--- src/rtl/egress_ptr_queue_if.sv ---
// Handshake and status bundle between the forwarding translator, the per-port
// descriptor queues and the egress readers.
interface egress_ptr_queue_if #(
  parameter int unsigned NUM_PORTS   = 4,
  parameter int unsigned ADDR_W      = 8,
  parameter int unsigned QUEUE_DEPTH = 16,
  parameter int unsigned DROP_CNT_W  = 16
);
  localparam int unsigned CNT_W = $clog2(QUEUE_DEPTH + 1);

  logic [NUM_PORTS-1:0]                 write_reqs_i;
  logic [NUM_PORTS-1:0][ADDR_W-1:0]     start_ptrs_i;
  logic [NUM_PORTS-1:0]                 flush_i;
  logic [NUM_PORTS-1:0]                 deq_ready_i;
  logic [NUM_PORTS-1:0]                 deq_valid_o;
  logic [NUM_PORTS-1:0][ADDR_W-1:0]     deq_ptr_o;
  logic [NUM_PORTS-1:0]                 full_o;
  logic [NUM_PORTS-1:0][CNT_W-1:0]      count_o;
  logic [NUM_PORTS-1:0]                 drop_o;
  logic [NUM_PORTS-1:0][DROP_CNT_W-1:0] drop_count_o;

  // Queue side
  modport slave (
    input  write_reqs_i, start_ptrs_i, flush_i, deq_ready_i,
    output deq_valid_o, deq_ptr_o, full_o, count_o, drop_o, drop_count_o
  );

  // Translator / reader side
  modport master (
    output write_reqs_i, start_ptrs_i, flush_i, deq_ready_i,
    input  deq_valid_o, deq_ptr_o, full_o, count_o, drop_o, drop_count_o
  );
endinterface

--- src/rtl/egress_ptr_queue.sv ---
// Per-egress-port FIFOs of frame start pointers. First-word-fall-through from
// registered storage, saturating per-port drop counters, synchronous flush.
module egress_ptr_queue #(
  parameter int unsigned NUM_PORTS   = 4,
  parameter int unsigned ADDR_W      = 8,
  parameter int unsigned QUEUE_DEPTH = 16,
  parameter int unsigned DROP_CNT_W  = 16
) (
  input  logic               clk,
  input  logic               rst_n,
  egress_ptr_queue_if.slave  bus
);
  localparam int unsigned CNT_W = $clog2(QUEUE_DEPTH + 1);
  localparam int unsigned PTR_W = $clog2(QUEUE_DEPTH);
  localparam logic [PTR_W-1:0] PtrLast  = PTR_W'(QUEUE_DEPTH - 1);
  localparam logic [CNT_W-1:0] CntFull  = CNT_W'(QUEUE_DEPTH);

  logic [ADDR_W-1:0] mem_q [NUM_PORTS][QUEUE_DEPTH];

  logic [NUM_PORTS-1:0][PTR_W-1:0]      rd_ptr_q, rd_ptr_d;
  logic [NUM_PORTS-1:0][PTR_W-1:0]      wr_ptr_q, wr_ptr_d;
  logic [NUM_PORTS-1:0][CNT_W-1:0]      count_q, count_d;
  logic [NUM_PORTS-1:0][DROP_CNT_W-1:0] drop_cnt_q, drop_cnt_d;
  logic [NUM_PORTS-1:0]                 drop_q, drop_d;

  logic [NUM_PORTS-1:0] deq_hs;
  logic [NUM_PORTS-1:0] is_full;
  logic [NUM_PORTS-1:0] enq_acc;

  // Next-state for pointers, occupancy and drop accounting, port by port
  always_comb begin
    rd_ptr_d   = rd_ptr_q;
    wr_ptr_d   = wr_ptr_q;
    count_d    = count_q;
    drop_cnt_d = drop_cnt_q;
    drop_d     = '0;
    deq_hs     = '0;
    is_full    = '0;
    enq_acc    = '0;
    for (int p = 0; p < NUM_PORTS; p++) begin
      is_full[p] = (count_q[p] == CntFull);
      deq_hs[p]  = (count_q[p] != '0) && bus.deq_ready_i[p];
      if (bus.flush_i[p]) begin
        // Flush wins over any same-cycle traffic; a discarded write is not a drop
        rd_ptr_d[p] = '0;
        wr_ptr_d[p] = '0;
        count_d[p]  = '0;
      end else begin
        // A full queue still accepts when its head leaves in the same cycle
        enq_acc[p] = bus.write_reqs_i[p] && (!is_full[p] || deq_hs[p]);
        drop_d[p]  = bus.write_reqs_i[p] && is_full[p] && !deq_hs[p];
        if (deq_hs[p]) begin
          rd_ptr_d[p] = (rd_ptr_q[p] == PtrLast) ? '0 : rd_ptr_q[p] + 1'b1;
        end
        if (enq_acc[p]) begin
          wr_ptr_d[p] = (wr_ptr_q[p] == PtrLast) ? '0 : wr_ptr_q[p] + 1'b1;
        end
        count_d[p] = count_q[p] + CNT_W'(enq_acc[p]) - CNT_W'(deq_hs[p]);
        if (drop_d[p] && (drop_cnt_q[p] != '1)) begin
          drop_cnt_d[p] = drop_cnt_q[p] + 1'b1;
        end
      end
    end
  end

  // Control state; asynchronous reset empties every queue at once
  always_ff @(posedge clk or negedge rst_n) begin
    if (!rst_n) begin
      rd_ptr_q   <= '0;
      wr_ptr_q   <= '0;
      count_q    <= '0;
      drop_cnt_q <= '0;
      drop_q     <= '0;
    end else begin
      rd_ptr_q   <= rd_ptr_d;
      wr_ptr_q   <= wr_ptr_d;
      count_q    <= count_d;
      drop_cnt_q <= drop_cnt_d;
      drop_q     <= drop_d;
    end
  end

  // Pointer storage; contents are meaningless outside the occupied window
  always_ff @(posedge clk) begin
    for (int p = 0; p < NUM_PORTS; p++) begin
      if (enq_acc[p]) begin
        mem_q[p][wr_ptr_q[p]] <= bus.start_ptrs_i[p];
      end
    end
  end

  // Outputs taken straight from registered state; no input-to-output path
  always_comb begin
    bus.deq_valid_o  = '0;
    bus.deq_ptr_o    = '0;
    bus.full_o       = '0;
    bus.count_o      = count_q;
    bus.drop_o       = drop_q;
    bus.drop_count_o = drop_cnt_q;
    for (int p = 0; p < NUM_PORTS; p++) begin
      bus.deq_valid_o[p] = (count_q[p] != '0);
      bus.deq_ptr_o[p]   = mem_q[p][rd_ptr_q[p]];
      bus.full_o[p]      = (count_q[p] == CntFull);
    end
  end
endmodule

--- src/flat_wrapper.sv ---
// flat-port wrapper written by rule: the top's interface ports become plain ports
module egress_ptr_queue_flat 
#(
  parameter int unsigned NUM_PORTS   = 4,
  parameter int unsigned ADDR_W      = 8,
  parameter int unsigned QUEUE_DEPTH = 16,
  parameter int unsigned DROP_CNT_W  = 16
)
  (clk, rst_n, bus_write_reqs_i, bus_start_ptrs_i, bus_flush_i, bus_deq_ready_i, bus_deq_valid_o, bus_deq_ptr_o, bus_full_o, bus_count_o, bus_drop_o, bus_drop_count_o);
  egress_ptr_queue_if #(.NUM_PORTS(NUM_PORTS), .ADDR_W(ADDR_W), .QUEUE_DEPTH(QUEUE_DEPTH), .DROP_CNT_W(DROP_CNT_W)) bus_i ();
  input  logic clk;
  input  logic rst_n;
  input wire logic [$bits(bus_i.write_reqs_i)-1:0] bus_write_reqs_i;
  input wire logic [$bits(bus_i.start_ptrs_i)-1:0] bus_start_ptrs_i;
  input wire logic [$bits(bus_i.flush_i)-1:0] bus_flush_i;
  input wire logic [$bits(bus_i.deq_ready_i)-1:0] bus_deq_ready_i;
  output wire logic [$bits(bus_i.deq_valid_o)-1:0] bus_deq_valid_o;
  output wire logic [$bits(bus_i.deq_ptr_o)-1:0] bus_deq_ptr_o;
  output wire logic [$bits(bus_i.full_o)-1:0] bus_full_o;
  output wire logic [$bits(bus_i.count_o)-1:0] bus_count_o;
  output wire logic [$bits(bus_i.drop_o)-1:0] bus_drop_o;
  output wire logic [$bits(bus_i.drop_count_o)-1:0] bus_drop_count_o;
  assign bus_i.write_reqs_i = bus_write_reqs_i;
  assign bus_i.start_ptrs_i = bus_start_ptrs_i;
  assign bus_i.flush_i = bus_flush_i;
  assign bus_i.deq_ready_i = bus_deq_ready_i;
  assign bus_deq_valid_o = bus_i.deq_valid_o;
  assign bus_deq_ptr_o = bus_i.deq_ptr_o;
  assign bus_full_o = bus_i.full_o;
  assign bus_count_o = bus_i.count_o;
  assign bus_drop_o = bus_i.drop_o;
  assign bus_drop_count_o = bus_i.drop_count_o;
  egress_ptr_queue #(.NUM_PORTS(NUM_PORTS), .ADDR_W(ADDR_W), .QUEUE_DEPTH(QUEUE_DEPTH), .DROP_CNT_W(DROP_CNT_W)) u_core (.clk(clk), .rst_n(rst_n), .bus(bus_i));
endmodule
--- config.mk ---
export PLATFORM = asap7
export DESIGN_NAME = egress_ptr_queue_flat
export DESIGN_NICKNAME = d
export VERILOG_FILES = /design/src/rtl/egress_ptr_queue_if.sv /design/src/rtl/egress_ptr_queue.sv /design/src/flat_wrapper.sv
export SDC_FILE = /design/constraint.sdc
export NUM_CORES = 1
export LEC_CHECK = 0
export CORE_MARGIN = 0.75
export CORE_UTILIZATION = 56
export CORNER = TC
export DETAILED_ROUTE_END_ITERATION = 8
export DONT_BUFFER_PORTS = 1
export PLACE_DENSITY = 0.86
export SLEW_MARGIN = 0
export SYNTH_ARGS = -nofsm -noshare
export SYNTH_HDL_FRONTEND = slang
export SYNTH_SLANG_ARGS = --single-unit
--- constraint.sdc ---
# times in ps, capacitances in fF
create_clock -name clk -period 370 [get_ports clk]
set_input_delay 37 -clock clk [delete_from_list [all_inputs] [get_ports clk]]
set_output_delay 37 -clock clk [all_outputs]
set_load 3 [all_outputs]
Yosys cells after proc, flatten, opt, wreduce, memory -nomap -nowiden
Memory sizes are Yosys's and may differ from the RTL's.
Index checks and enable logic that the tools add are counted.
- add/sub/neg operators: 20
- magnitude comparators: 12
- equality and inequality tests: 16
- mux-type cells: 64
- bitwise logic cells: 12
- reductions and logical operators: 52
- operators by type and width (operator ; count):
    2-to-1 mux 128 bit ; 4
    binary-select mux 8 bit (select 4 bit) ; 4
    demux 8 bit (select 4 bit) ; 4
    2-to-1 mux 4 bit ; 24
    2-to-1 mux 8 bit ; 12
    adder 16 x 1 -> 16 bit, second input constant ; 4
    inequality test 16 bit, second input constant ; 4
    >= comparator 5 bit, second input constant ; 8
    NOT 4 -> 5 bit ; 8
    adder 4 x 1 -> 4 bit, second input constant ; 8
    equality test 4 bit, second input constant ; 8
    logical AND 1 bit ; 24
    adder 5 x 1 -> 5 bit ; 4
    equality test 5 bit, second input constant ; 4
    less-than comparator 5 x 1 -> 1 bit, second input constant ; 4
    2-to-1 mux 5 bit ; 4
    nonzero test 5 bit ; 4
    subtractor 5 x 1 -> 5 bit ; 4
    nonzero test 2 bit ; 8
    2-to-1 mux 1 bit ; 12
    zero test 1 bit ; 8
    AND reduction 2 bit ; 4
    logical OR 1 bit ; 4
    NOT 1 bit ; 4
- register bits: 120
- bits in writable memories: 512
- input port bits: 46
- output and inout bits: 128
- logic and storage cells: 194
- memories kept: 1
- memories (name ; words ; bits a word ; read ports ; clocked after memory_dff ; write ports ; line ; RTL):
    u_core.mem_q ; 4 ; 128 ; 4 ; 0 ; 4 ; egress_ptr_queue.sv:18 ; logic [ADDR_W-1:0] mem_q [NUM_PORTS][QUEUE_DEPTH];

Longest topological paths before layout
Gate-level depths: netlist of run 1.
- depth after elaboration: 7
- gate-level depth with buffers: 11
- mapped depth without buffers: 9

Worst setup path before layout of run 1
Ideal clock, no wire load.
- path type: flip-flop to flip-flop
- from: register u_core.count_q (netlist bit u_core.bus.count_o[16])
- to: register u_core.count_q (netlist bit u_core.bus.count_o[19])
- library setup time: 8.0 ps
- arrival: 391.3 ps
- data required time: 362.0 ps
- setup slack: -29.4 ps
- stages on the path, launching flop included: 12
- buffers on the path: 3
- clock period less this slack: 399.4 ps
- path through: DFFASRHQNx1 -> AND4x1 -> BUFx3 -> NAND2x1 -> BUFx2 -> BUFx2 -> AND3x1 -> FAx1 -> AND4x1 -> AO21x1 -> XNOR2x2 -> AND2x2
- RTL lines (what ; line ; RTL):
    from (decl) ; egress_ptr_queue.sv:22 ; logic [NUM_PORTS-1:0][CNT_W-1:0] count_q, count_d;
    from (signal assigned) ; egress_ptr_queue.sv:77 ; count_q <= count_d;

Final worst setup path of run 1
- from: register u_core.rd_ptr_q[12] (netlist bit)
- to: output port bus_deq_ptr_o[29]
- cells in the longest elaborated chain, start to end: 4
- RTL lines (what ; line ; RTL):
    from (decl) ; egress_ptr_queue.sv:20 ; logic [NUM_PORTS-1:0][PTR_W-1:0] rd_ptr_q, rd_ptr_d;
    from (signal assigned) ; egress_ptr_queue.sv:75 ; rd_ptr_q <= rd_ptr_d;
    NOT 4 -> 5 bit (implied by the code) ; egress_ptr_queue.sv:102 ; bus.deq_ptr_o[p] = mem_q[p][rd_ptr_q[p]];
    binary-select mux 8 bit (select 4 bit) ; egress_ptr_queue.sv:102 ;
    2-to-1 mux 8 bit (implied by the code) (2 in series) ; egress_ptr_queue.sv:102 ;
    to (decl) ; flat_wrapper.sv:18 ; output wire logic [$bits(bus_i.deq_ptr_o)-1:0] bus_deq_ptr_o;
No other way between the ends. The select of a mux whose other input is x is not followed.

==> qor.yml, run 1 <==
die_w_um: 29.8
layout_setup_ws_ps: -22.4
post-route-drc-count: 0
rsz0062_at_grt: "yes"
core_um2: 793
hp-class: "in2reg"
worstSetupEndpointType: "primary output"
numCtsBuffers: 36
critPathArrivalTime_ps: 355
status: "finished with violations"
violations: "setup timing"
multi_input_comb_area_um2: 215
setup_violations: 29
layout.nets: 3692
synth_top_area_share_pct: 33.4
gp_congestion: 0.574
grt_pass1_wl_um: 14300
synth_top_area_cell: "DFFHQNx1"
finClkSkew_ps: 12.0
final_core_util_pct: 61.3
clk_latency_ps: 98
final_common_cell: "DFFHQNx1"
fillCellCount: 3562
relSlewSlack_pct: 13.4
period_share_pct: 106
htreeDepth: 2
die_h_um: 29.8
slew_viol_final: 0
dpl_cell_area_um2: 449
io_pins: 174
period_needed_ps: 392
drt-initial-drc-count: 872
peakVddDrop_mv: 4.74
io_buffers: 0
syn-mean-instance-area_um2: 0.129
grt_start_max_net_pins: 108
num_vias: 31000
final_area_um2: 486
grt_pass1_vias: 27300
cp_max_fo: 18
syn_inst: 3455
viasPerCell: 7.89
final_cell_mix: "DFFHQNx1 (512), NAND2x1 (446), INVx1 (383), AO21x1 (376), NOR2x1 (324)"
clk_path_buf_depth: 3
antennaDiodeCount: 0
track_usage_pct: 12.3
fp-row-count: 104
placed_cells: 3661
yosys_warnings: 1
hpwl_um: 5830
die_area_um2: 886
antenna_left: 0
routed_wl_um: 9440
ys_seq_area_share_pct: 43.6
drive_above_1_share_pct: 28.1
whs_ps: 3.41
hold_viol: 0
ys_types: 40
worst_slew_pin_slew_ps: 277
clkTransAtPathRegs_ps: 18
synthesis.area_um2: 447
critPathKind: "reg2out"
tritoncts: "done"
wire_per_inst_um: 2.40
cp.required_ps: 333
ys_ff_latch: 632
initial_core_util_pct: 56.4
start_kind: "flop"
timing.fmax_mhz: 2550
cts.sinks: 632
area_growth_pct: 8.63
drv_cap: 0
leakagePower_uw: 0.443
regArea_um2: 195
p_per_area_mw_per_mm2: 13400
synthTopCellsByArea: "DFFHQNx1 (33%), DFFASRHQNx1 (10%), NAND2x1 (8.8%)"
first_pass_iters: 4
root_buffer: "BUFx8"
finalNonFillerCells: 3931
grt_overflow: 0
power breakdown:
part	leakage (uW)	internal, uW	total [uW]	switching [uW]
Combinational	0.290	1230	2360	1130
Sequential	0.131	2410	2660	245
Clock	0.0215	741	1470	731
cell usage after synthesis (all sizes together):
| library cell | count |
|---|---|
| OR5 | 24 |
| NOR3 | 3 |
| AO21 | 383 |
| AOI22 | 1 |
| OA211 | 259 |
| OR2 | 16 |
| AND4 | 93 |
| BUF | 284 |
| OR3 | 63 |
| INV | 388 |
| OR4 | 72 |
| AOI21 | 7 |
| DFFASRHQN | 120 |
| AO33 | 1 |
| TIEHI | 1 |
| OA21 | 157 |
| XOR2 | 5 |
| OA33 | 32 |
| AND5 | 14 |
| DFFHQN | 512 |
| OAI21 | 32 |
| AND3 | 75 |
| NOR2 | 325 |
| AO221 | 1 |
| AND2 | 55 |
| NAND2 | 449 |
| AO32 | 2 |
| NAND3 | 6 |
| AOI211 | 1 |
| FA | 4 |
| XNOR2 | 70 |
final cells by class:
cell class,count,area share [%]
multi-input cells,2150,44.2
flip-flops and latches,632,40.1
repair buffers,314,6.56
inverters,388,3.52
clock buffers,52,2.65
well taps,261,1.57
tie cells,120,1.08
clock inverters,14,0.330
sequential cells by signal (all words and copies together), names as in the netlist:
name,cells
u_core.wr_ptr_q,16
u_core.mem_q,512
u_core.rd_ptr_q,16
u_core.bus.count_o,20
u_core.bus.drop_count_o,64
u_core.bus.drop_o,4
through the flow:
| stage | setup WS (ps) | total power, uW | TNS (ps) |
|---|---|---|---|
| after global routing | -31.4 | 6650 | -587 |
| after CTS | -20.5 | 6420 | -195 |
| after detailed placement | 19.9 | 4740 | 0 |
| final | -22.4 | 6490 | -266 |
| after floorplan | -6.36 | 4560 | -8.19 |
| after global placement | 24.5 | 4720 | 0 |
repair_timing:
item                                   4_1_cts  5_1_grt
setup buffers                               13        2
pin swaps                                    5        5
hold buffers                               160        0
endpoints found under the hold margin      695        0
setup endpoints to repair                   32       33
gates cloned                                16       13
worst max-delay path, stage by stage (launching register included):
cell	delay, ps
DFFASRHQNx1	65
BUFx6f	26
INVx3	20
BUFx4f	30
OA211x2	39
AO21x1	30
OA211x2	42
logic make-up (layout without fill, tap and decap cells):
logic type | count (synthesis) | after routing | share of synthesized area [%]
adders and majority gates | 4 | 4 | 0.183
xor gates and xnor gates | 75 | 75 | 2.69
other | 1 | 120 | 0.00978
AOI/OAI and AO/OA | 876 | 876 | 20.1
buffers and inverters | 672 | 768 | 8.64
DFF | 632 | 632 | 43.6
and+or+nand+nor | 1195 | 1195 | 24.8
path summary, 6_finish.rpt:
| check | startpoint | end | slack [ps] | cells after the start |
|---|---|---|---|---|
| worst max-delay path | u_core.rd_ptr_q[12] | bus_deq_ptr_o[29] | -22 | 6 |
| max in group asynchronous | rst_n | u_core.bus.drop_count_o[9] | 252 | 5 |
| min in group asynchronous | rst_n | u_core.rd_ptr_q[14] | 22 | 5 |
| worst max register to register | u_core.bus.count_o[7] | u_core.mem_q[1][94] | 8 | 6 |
| worst min-delay path | bus_start_ptrs_i[5] | u_core.mem_q[0][5] | 3 | 3 |
| worst min register to register | u_core.mem_q[2][44] | u_core.mem_q[2][44] | 53 | 1 |
layer usage:
metal / vias to the layer above / global-route usage (%) / wire length, um
M7: - / 0 / 0
M6: 0 / 0 / 5
M5: 8 / 2.08 / 242
M4: 246 / 3.68 / 1390
M3: 2304 / 25.0 / 4570
M2: 16700 / 29.2 / 3220
M1: 11800 / - / -
Power figures use the tool's default switching activity.
==> inputs of run 2 (changes only) <==
--- a/config.mk
+++ b/config.mk
@@ -5,6 +5,7 @@
 export SDC_FILE = /design/constraint.sdc
 export NUM_CORES = 1
 export LEC_CHECK = 0
+export CORE_ASPECT_RATIO = 1.1
 export CORE_MARGIN = 0.75
 export CORE_UTILIZATION = 56
 export CORNER = TC
==> constraint.sdc (replaced) <==
# times in ps, capacitances in fF
create_clock -name clk -period 324 [get_ports clk]
set_input_delay 32.4 -clock clk [delete_from_list [all_inputs] [get_ports clk]]
set_output_delay 32.4 -clock clk [all_outputs]
set_load 3 [all_outputs]
==> run 2 against run 1 <==
The flow still finishes with violations (setup timing); clock skew down 1.8 ps; combinational power rose by 17%; sequential cell count stayed put; die area about the same; clock power is 14% higher; final cell count up 2.3%; critical path depth stayed put; sequential share of layout area fell by 0.65 points; hold slack got worse by 0.96 ps; first-iteration DRC count shrank 0.80%; count of clock-buffer cells in the layout decreased by 2; non-clock buffer count up 81; largest power group unchanged; highest routed layer is now M5.
==> qor.yml, run 2 (synthesis results as in run 1) <==
status: "finished with violations"
violations: "setup timing"
post-route-drc-count: 0
antenna_left: 0
placed_cells: 3724
layout_setup_ws_ps: -61.5
clk_latency_ps: 93
worstSetupEndpointType: "primary output"
hold_viol: 0
leakagePower_uw: 0.457
grt_overflow: 0
regArea_um2: 195
relSlewSlack_pct: 19.2
drv_cap: 0
rr_worst_depth: 9
multi_input_comb_area_um2: 215
grt_pass1_wl_um: 14400
track_usage_pct: 12.4
start_kind: "flop"
fp-row-count: 109
final_cell_mix: "DFFHQNx1 (512), NAND2x1 (443), INVx1 (384), AO21x1 (376), NOR2x1 (323)"
drive_above_1_share_pct: 29.8
antennaDiodeCount: 0
tritoncts: "done"
die_w_um: 28.4
period_share_pct: 119
largest_reg_flops: 512
r2r_end: "u_core.bus.count_o[9]"
final_core_util_pct: 62.4
tns_ps: -1562
hp-class: "in2async"
cts.sinks: 632
htreeDepth: 2
die_h_um: 31.1
clk_path_buf_depth: 3
routed_wl_um: 9350
hpwl_um: 5810
cp.required_ps: 292
cp-endpoint: "bus_deq_ptr_o[24]"
final_common_cell: "DFFHQNx1"
initial_core_util_pct: 56.5
wire_per_inst_um: 2.33
grt_pass1_vias: 27900
worstSetupStartpoint: "u_core.rd_ptr_q[13]"
cp_max_fo: 11
critPathKind: "reg2out"
critPathArrivalTime_ps: 353
wl_m2_um: 3120
finalNonFillerCells: 4020
setup_violations: 34
num_vias: 31100
area_growth_pct: 10.4
peakVddDrop_mv: 9.88
finClkSkew_ps: 10.1
core_um2: 791
io_buffers: 0
io_pins: 174
wl_m4_um: 1300
timing.fmax_mhz: 2590
first_pass_iters: 4
wl_m3_um: 4740
rsz0062_at_grt: "yes"
viasPerCell: 7.74
drt-initial-drc-count: 865
ff2ff_setup_slack_ps: -4
r2r-start: "u_core.bus.count_o[8]"
root_buffer: "BUFx8"
p_per_area_mw_per_mm2: 15100
fillCellCount: 3482
gp_congestion: 0.572
numCtsBuffers: 35
clkTransAtPathRegs_ps: 19
die_area_um2: 886
slew_viol_final: 0
layout.nets: 3772
grt_start_max_net_pins: 121
period_needed_ps: 386
top_layer: "M5"
worst_slew_pin_slew_ps: 259
==> run 2: worst max-delay path, cell delays in order, from the launching register on <==
cell and delay, ps:
DFFASRHQNx1 61, BUFx6f 29, BUFx16f 26, NAND2x1 10, OA211x2 35, OA33x2 42
OA211x2 47
==> run 2: final cells by class <==
type | count | area share (%)
repair buffers | 395 | 8.02
inverters | 388 | 3.45
flip-flops and latches | 632 | 39.4
well taps | 273 | 1.61
clock inverters | 12 | 0.227
multi-input cells | 2150 | 43.5
tie cells | 120 | 1.06
clock buffers | 50 | 2.64
==> run 2: what timing repair did <==
item                                   in CTS  in global routing
setup endpoints to repair                  34                 68
endpoints found under the hold margin     699                  0
hold buffers                              181                  0
pin swaps                                  12                 11
gates cloned                               26                  7
setup buffers                              14                  6
==> run 2: worst min path at each step <==
stage | endpoint | slack [ps] | cells after the start
6_report | u_core.rd_ptr_q[0] | 2 | 4
5_1_grt | u_core.mem_q[3][12] | 0.4 | 3
4_1_cts | u_core.mem_q[2][50] | 0.05 | 3
3_5_place_dp | u_core.rd_ptr_q[0] | 17 | 0
3_3_place_gp | u_core.bus.drop_count_o[3] | 19 | 0
2_1_floorplan | u_core.bus.count_o[0] | 11 | 0
==> run 2: metal layers <==
layer | global-route usage (%) | vias to the layer above
M1 | - | 12000
M2 | 28.7 | 16800
M3 | 26.3 | 2179
M4 | 3.49 | 181
M5 | 1.74 | 0
M6 | 0 | 0
M7 | 0 | -
==> run 2: power by group <==
| group | switching, uW | total (uW) | internal (uW) | leakage [uW] |
|---|---|---|---|---|
| registers | 266 | 3020 | 2750 | 0.131 |
| logic | 1310 | 2770 | 1460 | 0.304 |
| clock network | 819 | 1680 | 859 | 0.0215 |
==> run 2: through the flow <==
step / hold WS, ps / total power (uW) / worst slack [ps] / area, um^2
6_report: 2.44 / 7470 / -61.5 / 494
5_1_grt: 0.435 / 7650 / -71.2 / 494
4_1_cts: 0.0456 / 7400 / -58.1 / 491
3_5_place_dp: 16.9 / 5480 / 3.14 / 455
3_3_place_gp: 19.0 / 5450 / 5.33 / 455
2_1_floorplan: 11.2 / 5220 / -52.4 / 454
